### config.mk
export PLATFORM = ihp-sg13g2
export DESIGN_NAME = demux_8_tdm
export DESIGN_NICKNAME = d
export VERILOG_FILES = /design/src/rtl/demux_8_tdm_pkg.sv /design/src/rtl/demux_8_tdm_demux_1_8.sv /design/src/rtl/demux_8_tdm.sv
export SDC_FILE = /design/constraint.sdc
export NUM_CORES = 1
export LEC_CHECK = 0
export BUFFER_PORTS_ARGS = -buffer_cell sg13g2_buf_4
export CAP_MARGIN = 10
export CORE_AREA = 18 18 81 84
export CTS_BUF_LIST = sg13g2_buf_4 sg13g2_buf_8
export CTS_CLUSTER_SIZE = 8
export DETAILED_ROUTE_END_ITERATION = 10
export DIE_AREA = 0 0 99 102
export PLACE_DENSITY = 0.68
export SLEW_MARGIN = 40
export SYNTH_ARGS = -nofsm -noshare
export SYNTH_HDL_FRONTEND = slang
export SYNTH_SLANG_ARGS = --single-unit
### constraint.sdc
create_clock -name clk -period 0.9 [get_ports clk]
set_input_delay 0.18 -clock clk [delete_from_list [all_inputs] [get_ports clk]]
set_output_delay 0.18 -clock clk [all_outputs]
set_load 0.01 [all_outputs]
### src/rtl/demux_8_tdm_pkg.sv
// Shared constants for the 8-slot TDM receive demultiplexer.
package demux_8_tdm_pkg;
   localparam int NUM_SLOTS = 8;
   localparam int SLOT_W    = 3;
endpackage

### src/rtl/demux_8_tdm_demux_1_8.sv
// 1-to-8 one-hot decoder producing per-slot write enables.
module demux_1_8
   import demux_8_tdm_pkg::*;
(
   input  logic [SLOT_W-1:0]    sel,
   input  logic                 en,
   output logic [NUM_SLOTS-1:0] onehot
);

   always_comb begin
      onehot = '0;
      if (en) onehot[sel] = 1'b1;
   end

endmodule

### src/rtl/demux_8_tdm.sv
// TDM demultiplexer: assembles 8-slot frames from a serial word stream into a
// single-entry output buffer with valid/ready handshake.
module demux_8_tdm
   import demux_8_tdm_pkg::*;
#(
   parameter int W = 1
) (
   input  logic                  clk,
   input  logic                  rst_n,
   input  logic [W-1:0]          d,
   input  logic                  d_valid,
   input  logic                  sof,
   output logic [NUM_SLOTS*W-1:0] y,
   output logic                  y_valid,
   input  logic                  y_ready,
   output logic [SLOT_W-1:0]     slot,
   output logic                  overrun,
   output logic                  sync_err
);

   // Slot 7 is never stored: it goes straight into y together with slots 0..6.
   logic [W-1:0]           asm_q [NUM_SLOTS-1];
   logic [W-1:0]           asm_d [NUM_SLOTS-1];
   logic [SLOT_W-1:0]      slot_q, slot_d;
   logic [NUM_SLOTS*W-1:0] y_q, y_d;
   logic                   y_valid_q, y_valid_d;
   logic                   overrun_q, overrun_d;
   logic                   sync_err_q, sync_err_d;

   logic [SLOT_W-1:0]      sel;
   logic [NUM_SLOTS-1:0]   we;
   logic                   out_free;

   assign sel = sof ? '0 : slot_q;

   demux_1_8 u_dec (
      .sel    (sel),
      .en     (d_valid),
      .onehot (we)
   );

   assign out_free = !y_valid_q || y_ready;

   always_comb begin
      asm_d      = asm_q;
      slot_d     = slot_q;
      y_d        = y_q;
      y_valid_d  = y_valid_q;
      overrun_d  = 1'b0;
      sync_err_d = 1'b0;

      for (int k = 0; k < NUM_SLOTS - 1; k++) begin
         if (we[k]) asm_d[k] = d;
      end

      if (d_valid) begin
         if (sof) begin
            slot_d     = SLOT_W'(1);
            sync_err_d = (slot_q != '0);
         end else begin
            slot_d = slot_q + SLOT_W'(1);
         end
      end

      if (y_valid_q && y_ready) y_valid_d = 1'b0;

      // we[7] can only be set by a non-sof word landing in the last slot.
      if (we[NUM_SLOTS-1]) begin
         if (out_free) begin
            for (int k = 0; k < NUM_SLOTS - 1; k++) y_d[k*W +: W] = asm_q[k];
            y_d[(NUM_SLOTS-1)*W +: W] = d;
            y_valid_d = 1'b1;
         end else begin
            overrun_d = 1'b1;
         end
      end
   end

   always_ff @(posedge clk or negedge rst_n) begin
      if (!rst_n) begin
         for (int k = 0; k < NUM_SLOTS - 1; k++) asm_q[k] <= '0;
         slot_q     <= '0;
         y_q        <= '0;
         y_valid_q  <= 1'b0;
         overrun_q  <= 1'b0;
         sync_err_q <= 1'b0;
      end else begin
         asm_q      <= asm_d;
         slot_q     <= slot_d;
         y_q        <= y_d;
         y_valid_q  <= y_valid_d;
         overrun_q  <= overrun_d;
         sync_err_q <= sync_err_d;
      end
   end

   assign y        = y_q;
   assign y_valid  = y_valid_q;
   assign slot     = slot_q;
   assign overrun  = overrun_q;
   assign sync_err = sync_err_q;

endmodule

==> impl_metrics.yaml, run 1 <==
run_status:
  status: "complete, no violations"
logic_synthesis:
  syn_nets: 77
  synth.ff_latch_count: 21
  avgSynthCellArea_um2: 23.25
  synth_common_cells: "dfrbpq_1 (21), mux2_1 (15), a21oi_1 (4), inv_1 (4), nor2_1 (4)"
  synth_top_area_share_pct: 62.31
  synthFlopType: "dfrbpq_1"
  yosysMostFrequentCell: "dfrbpq_1"
  synth_area_leaders: "dfrbpq_1 (62%), mux2_1 (16%), buf_8 (2.9%), a21o_1 (2.3%), a21oi_1 (2.2%)"
  synth-warning-count: 1
  yosysSeqAreaShare_pct: 62.31
  synth.distinct_cells: 18
  synth_top_area_cell: "dfrbpq_1"
  netlist_instances: 71
  synth_area_um2: 1651
finish:
  postLayoutCoreUtil_pct: 53.44
  nets: 118
  num_antenna_cells: 0
  fillers: 224
  synthToLayoutAreaGrowth_pct: 29.78
  final_layout_size_suffix_gt1_share_pct: 31.86
sta:
  fin_worst_skew_ns: 0.0009178
  rsz0062_at_grt: "true"
  post-route-period-util_pct: 97.10
  tightestPinTransition_ns: 0.1766
  relSlewSlack_pct: 92.96
  fin_crit_ns: 0.8739
  setup_violations: 0
  hold_violations: 0
  drv_fanout: 0
  tns_ns: 0
  setup_ws_ns: 0.02614
  finalMaxSlewViolations: 0
  clock.fmax_mhz: 1144
global_routing:
  overflow: 0
  grt_first_pass_wirelength_um: 4161
  grt_max_degree: 9
  grt_pass1_vias: 647
  grt_usage_pct: 3.869
  antenna_found_initial: 0
critical_path:
  cp-start-kind: "flop"
  critPathRequiredTime_ns: 0.97
  end_kind: "flop"
  crit_type: "reg -> reg"
  worstPathArrival_ns: 0.94
  cp_max_fo: 8
placed_design:
  dp_worst_setup_slack_ns: -0.05265
  gp_congestion: 0.4584
  dp_hpwl_um: 2043
  io_buffers: 19
clocking:
  cts_setup_buffers: 0
  clk_pin_slew_worst_paths_ns: 0.04
  insertion_delay_ns: 0.19
  clock-root-buffer: "buf_4"
  htree_num_levels: 2
  cts_tree: "built"
  cts_buffers: 5
  clockBufferDepth: 2
  cts_sinks: 21
route:
  post_drt_wl_per_cell_um: 22.03
  final_antenna_net_count: 0
  vias: 608
  via_per_inst: 5.381
  drt_iter0_markers: 61
  routed_wl_um: 2489
  first_pass_iters: 4
  drc_errors: 0
die:
  nWellTaps: 0
  initial_core_util_pct: 41.18
  io_pins: 20
  dieArea_um2: 10100
  die_y_um: 102
  dieWidth_um: 99
  core-area_um2: 4010
  rows: 17
hold_path:
  holdCritPathClass: "in -> reg"
job:
  drv_cap: 0
power:
  p_per_area_nw_per_um2: 1250
  power_mw: 2.678
  ir_drop_mv: 8.377
  power.leakage_nw: 131.0
-- cell families after synthesis --
family                 Yosys count  synth area share, %
multiplexers                    15                16.48
flip-flops                      21                62.31
AND/OR/NAND/NOR                 20                11.43
buffers and inverters            6                4.176
AO/OA/AOI/OAI                    9                5.604
-- flip-flops by register name, summed over array words and instances (netlist names) --
name      flops
slot          3
sync_err      1
overrun       1
y_valid       1
y             8
asm_q         7
-- cells in the final DEF, fill, tap and decap left out --
cell / n
buf_8: 1
dfrbpq_1: 19
nand2_2: 2
or2_2: 1
buf_4: 24
dfrbpq_2: 2
nor2b_2: 1
nand2b_1: 1
inv_1: 7
nand4_1: 1
buf_2: 3
nor2b_1: 2
nor4_2: 2
buf_1: 13
nor2_1: 4
nand2_1: 2
mux2_1: 15
a21oi_1: 4
nand3_1: 2
a21o_1: 3
nand3b_1: 2
o21ai_1: 2
-- where the power goes --
part | switching (mW) | total, mW | internal [mW]
clock | 0.196 | 0.410 | 0.214
combinational | 0.186 | 0.513 | 0.326
sequential | 0.0951 | 1.76 | 1.66
total | 0.477 | 2.68 | 2.20
-- worst max-delay path: stages, from the launching register on --
cell,delay [ns]
dfrbpq_2,0.19
nand3b_1,0.10
or2_2,0.16
nor2b_2,0.06
buf_8,0.09
mux2_1,0.16
-- through the flow --
stage	hold WS, ns	instances	instance area (um2)
after global routing	0.1574	113	2143
after CTS	0.1562	113	2116
after detailed placement	0.3066	105	2027
after global placement	0.2993	105	2027
final	0.1622	113	2143
after floorplan	0.2656	71	1677
-- repair_timing --
| action | CTS | global route |
|---|---|---|
| endpoints found under the setup margin | 0 | 11 |
| resized for setup | 0 | 4 |
| hold buffers | 0 | 0 |
-- cell type report --
type / instances / area (um2) / area share (%)
multi-input combinational: 44 / 578.8 / 27.01
timing repair buffer: 36 / 420.9 / 19.64
sequential: 21 / 1032 / 48.18
clock inverter: 3 / 16.33 / 0.7621
clock buffer: 5 / 72.58 / 3.387
inverter: 4 / 21.77 / 1.016
-- metal layers --
layer   vias to the layer above  track usage, %  wire length, um
Metal1                      347               -                -
Metal2                      255           10.53             1455
Metal3                        6           5.463              993
Metal4                        0               0               39
Metal5                        -               0                0
-- worst paths after layout --
kind	slack [ns]	depth (start not counted)	endpoint	start
max reg2reg	0.03	5	y[4]	slot[2]
max in group asynchronous	0.46	2	asm_q[4]	rst_n
max	0.03	5	y[4]	slot[2]
min	0.16	3	sync_err	d_valid
min reg2reg	0.31	2	overrun	y_valid
min in group asynchronous	0.20	1	y[3]	rst_n
(Power assumes the default switching activity.)
==> run 2, diff against run 1 <==
Settings changed: CORE_AREA 18 18 81 84 to 20 20 83 86, DIE_AREA 0 0 99 102 to 0 0 103 106.
==> run 2 against run 1 <==
  * Critical path depth down 3
  * Register-to-register slack about the same
  * Largest power group unchanged
  * Non-clock buffer count up 1
  * Sequential share of layout area down 0.081 points
==> impl_metrics.yaml, run 2 (synthesis results as in run 1) <==
run_status:
  status: "complete, no violations"
critical_path:
  crit_slowest_cell: "dfrbpq_2"
  reg2regPathDepth: 5
  cp-start-kind: "flop"
  cp_top_family: "buffers and inverters"
  critPathRequiredTime_ns: 0.72
  rrSetupSlack_ns: 0.02
  end_kind: "primary output"
  path_depth: 2
  crit_type: "reg -> out"
  critical_path.max_stage_delay_ns: 0.19
  reg2reg_to: "y[1]"
  path_buf_inv: 2
  worstReg2RegStart: "slot[2]"
  crit_chain: "buf_1 -> buf_4"
  endpoint: "slot[2]"
  worstPathArrival_ns: 0.70
  crit_start: "slot[2]"
  cp_max_fo: 8
finish:
  synthToLayoutAreaGrowth_pct: 30.00
  final_layout_size_suffix_gt1_share_pct: 31.58
  postLayoutCoreUtil_pct: 56.88
  nets: 119
  largest_register_ffs: 8
  num_antenna_cells: 0
  layout_commonest_cell: "buf_4"
  mostFrequentLayoutCells: "buf_4 (25), dfrbpq_1 (19), mux2_1 (15), buf_1 (13), inv_1 (7)"
die:
  io_pins: 20
  dieArea_um2: 10920
  die_y_um: 106
  rows: 16
  initial_core_util_pct: 43.75
  core-area_um2: 3774
  nWellTaps: 0
  dieWidth_um: 103
sta:
  drv_fanout: 0
  finalMaxSlewViolations: 0
  hold_violations: 0
  setup_violations: 0
  fin_worst_skew_ns: 0.003591
  fin_crit_ns: 0.8799
  relSlewSlack_pct: 92.97
  whs_ns: 0.1580
  rsz0062_at_grt: "true"
  tightestPinTransition_ns: 0.1762
  clock.fmax_mhz: 1136
  post-route-period-util_pct: 97.77
clocking:
  cts_hold_buf: 0
  cts_buffers: 5
  htree_num_levels: 2
  cts_tree: "built"
  clk_pin_slew_worst_paths_ns: 0.04
  insertion_delay_ns: 0.19
  clockBufferDepth: 2
  cts_sinks: 21
  clock-root-buffer: "buf_4"
global_routing:
  overflow: 0
  antenna_found_initial: 0
  grt_max_degree: 9
  grt_usage_pct: 3.689
  grt_pass1_vias: 656
  grt_first_pass_wirelength_um: 4125
route:
  wl_metal2_um: 1408
  first_pass_iters: 4
  post_drt_wl_per_cell_um: 22.44
  via_per_inst: 5.289
  final_antenna_net_count: 0
  metal3_length_um: 1083
  drt_iter0_markers: 36
  drc_errors: 0
  vias: 603
  dr_wl_metal4_um: 66
  routed_wl_um: 2558
hold_path:
  holdCritPathClass: "in -> reg"
power:
  power.leakage_nw: 115.8
  p_per_area_nw_per_um2: 1252
  ir_drop_mv: 5.147
placed_design:
  dp_hpwl_um: 2022
  gp_congestion: 0.4806
  io_buffers: 19
job:
  drv_cap: 0
[run 2: cell count changes in the layout (fill, tap and decap cells not counted)]
cell / delta
buf_4: +1
nand2_1: +1
nand2_2: -1
nor2_1: -1
nor2_2: +1
nor4_1: +1
nor4_2: -1
[run 2: stage by stage]
step	setup TNS (ns)	cell area, um2	power [mW]	setup slack, ns	std cells
2_1_floorplan	-0.2043	1677	1.998	-0.02553	71
3_3_place_gp	-0.3013	2029	2.280	-0.04401	104
3_5_place_dp	-0.4349	2029	2.294	-0.05990	104
4_1_cts	0	2117	2.713	0.01136	112
5_1_grt	-0.1901	2146	2.809	-0.03598	114
6_report	0	2146	2.687	0.02006	114
[run 2: cell type report]
| class | instances | area (um2) |
|---|---|---|
| Inverter | 4 | 21.77 |
| Multi-Input combinational cell | 44 | 567.9 |
| Timing Repair Buffer | 37 | 435.5 |
| Sequential cell | 21 | 1032 |
| Clock inverter | 3 | 16.33 |
| Clock buffer | 5 | 72.58 |
| Fill cell | 206 | 1628 |
[run 2: what timing repair did]
item                                    4_1_cts  5_1_grt
endpoints found under the setup margin        0       12
setup buffers                                 0        2
resized for setup                             0        2
[run 2: worst min-delay path by stage]
stage / slack (ns) / cells after the start / endpoint / startpoint
after floorplan: 0.27 / 2 / sync_err / d_valid
after global placement: 0.30 / 2 / overrun / y_valid
after detailed placement: 0.30 / 2 / overrun / y_valid
after CTS: 0.15 / 3 / sync_err / d_valid
after global routing: 0.15 / 3 / sync_err / d_valid
final: 0.16 / 3 / sync_err / d_valid
[run 2: metal layers]
layer   vias to the layer above  part of all wire [%]  global-route usage [%]
Metal2                      247                    55                   9.471
Metal3                        6                    42                   5.826
Metal4                        0                   2.6                       0
Metal1                      350                     -                       -
Metal5                        -                     0                       0
[run 2: power by group]
part	total (mW)	switching, mW	internal, mW
registers	1.76	0.0969	1.66
logic	0.511	0.187	0.324
clock network	0.419	0.205	0.214
[run 2: worst register-to-register path: stages, from the launching register on]
cell	delay, ns
dfrbpq_2	0.19
nand3b_1	0.10
or2_2	0.15
nor2b_2	0.06
buf_8	0.09
mux2_1	0.16
==> run 3, diff against run 2 <==
Settings changed: REMOVE_ABC_BUFFERS set to 1.
==> run 3 against run 2 <==
  * Cell area decreased by 0.68%
  * Combinational power about the same
  * Sequential share of layout area increased by 0.16 points
  * Hold slack improved by 0.014 ns
  * Global-route usage about the same
  * Count of clock-buffer cells in the layout unchanged
  * Register-to-register slack about the same
  * Power decreased by 0.51%
  * Wire length increased by 1.2%
  * Critical path depth increased by 3
  * Via count increased by 3.3%
  * Clock power decreased by 2%
  * Critical endpoint is now y[6]
  * Highest routed layer unchanged
==> impl_metrics.yaml, run 3 (synthesis results as in run 1) <==
placed_design:
  dp_hpwl_um: 2075
  io_buffers: 19
  gp_congestion: 0.4998
  dp_cells: 104
sta:
  finalMaxSlewViolations: 0
  fin_crit_ns: 0.8813
  relSlewSlack_pct: 92.55
  setup_violations: 0
  fin_worst_skew_ns: 0.003727
  rsz0062_at_grt: "true"
  drv_fanout: 0
  clock.fmax_mhz: 1135
  post-route-period-util_pct: 97.92
  tightestPinTransition_ns: 0.1869
  hold_violations: 0
global_routing:
  grt_usage_pct: 3.738
  grt_pass1_vias: 677
  grt_first_pass_wirelength_um: 4197
  grt_max_degree: 9
  antenna_found_initial: 0
  overflow: 0
die:
  initial_core_util_pct: 43.75
  nWellTaps: 0
  io_pins: 20
  core-area_um2: 3774
  rows: 16
  dieWidth_um: 103
  die_y_um: 106
  dieArea_um2: 10920
finish:
  final_layout_size_suffix_gt1_share_pct: 30.36
  fillers: 200
  instances_no_fill: 112
  mostFrequentLayoutCells: "buf_4 (24), dfrbpq_1 (21), mux2_1 (15), buf_1 (12), inv_1 (7)"
  num_antenna_cells: 0
  layout_commonest_cell: "buf_4"
  nets: 117
  synthToLayoutAreaGrowth_pct: 29.12
  largest_register_ffs: 8
power:
  sw_frac_of_total_pct: 17.91
  ir_drop_mv: 5.017
  power_mw: 2.674
  p_per_area_nw_per_um2: 1254
  p_seq_share_pct: 65.5
  power.leakage_nw: 117.7
  clockPowerShare_pct: 15.4
  power_switching_uw: 478.8
  p_int_mw: 2.195
  combPwrFrac_pct: 19.1
route:
  routed_wl_um: 2589
  first_pass_iters: 4
  vias: 623
  drc_errors: 0
  dr_wl_metal4_um: 65
  metal3_length_um: 1153
  wl_metal2_um: 1370
  final_antenna_net_count: 0
  post_drt_wl_per_cell_um: 23.12
  drt_iter0_markers: 51
  via_per_inst: 5.563
clocking:
  clock-root-buffer: "buf_4"
  htree_num_levels: 2
  clockBufferDepth: 2
  cts_sinks: 21
  cts_hold_buf: 0
  cts_buffers: 5
  insertion_delay_ns: 0.19
  cts_tree: "built"
  clk_pin_slew_worst_paths_ns: 0.04
critical_path:
  worstPathArrival_ns: 0.95
  end_kind: "flop"
  worstReg2RegStart: "slot[2]"
  crit_type: "reg -> reg"
  cp-start-kind: "flop"
  cp_max_fo: 8
  crit_start: "slot[2]"
  critPathRequiredTime_ns: 0.97
hold_path:
  holdCritPathClass: "in -> reg"
  min-delay-start: "d_valid"
run_status:
  status: "complete, no violations"
job:
  drv_cap: 0
-- run 3: cell types whose count changed in the layout (fill, tap and decap cells not counted), sizes merged --
| cell | before | now |
|---|---|---|
| buf | 42 | 40 |
-- run 3: path summary, 6_finish.rpt --
| kind | slack (ns) | endpoint | depth (start not counted) |
|---|---|---|---|
| setup / recovery | 0.02 | y[6] | 5 |
| hold / removal | 0.17 | sync_err | 3 |
| setup reg to reg | 0.02 | y[6] | 5 |
| hold reg to reg | 0.31 | overrun | 2 |
| max in group asynchronous | 0.45 | y[0] | 2 |
| min in group asynchronous | 0.20 | y_valid | 1 |
-- run 3: through the flow --
stage	setup slack [ns]	hold slack [ns]	utilization (%)	instance area [um2]	TNS, ns
6_report	0.01869	0.1725	56.49	2132	0
2_1_floorplan	-0.1014	0.2617	-	1604	-0.8108
4_1_cts	0.01637	0.1707	56.01	2114	0
5_1_grt	-0.02435	0.1791	56.49	2132	-0.1599
3_3_place_gp	-0.03359	0.2980	53.32	2012	-0.2481
3_5_place_dp	-0.04874	0.3075	53.32	2012	-0.4458
-- run 3: critical path, stage by stage, from the launching register on --
cell and delay (ns):
dfrbpq_1 0.19, nand3b_1 0.11, or2_2 0.16, nor2b_2 0.06
buf_8 0.09, mux2_1 0.15
-- run 3: repair_timing --
action                     CTS  global route
setup endpoints to repair    1            16
pin swaps                    0             5
setup buffers                0             0
resized for setup            2             4
-- run 3: area by class of cell --
type,count,area (um2),share of cell area (%)
inverters,4,21.77,1.021
flip-flops and latches,21,1029,48.26
clock buffers,5,72.58,3.404
multi-input cells,44,578.8,27.15
repair buffers,35,413.7,19.40
clock inverters,3,16.33,0.7660
-- run 3: metal layers --
| metal | global-route usage [%] | vias up | part of all wire [%] |
|---|---|---|---|
| Metal5 | 0 | - | 0 |
| Metal4 | 0.1379 | 0 | 2.5 |
| Metal3 | 5.925 | 12 | 45 |
| Metal2 | 9.425 | 268 | 53 |
| Metal1 | - | 343 | - |
-- run 3: power groups by stage --
stage,clock network (mW),logic [mW],registers [mW]
2_1_floorplan,0,0.192,1.79
3_3_place_gp,0,0.503,1.77
3_5_place_dp,0,0.511,1.77
4_1_cts,0.426,0.518,1.76
5_1_grt,0.467,0.562,1.78
6_report,0.412,0.511,1.75
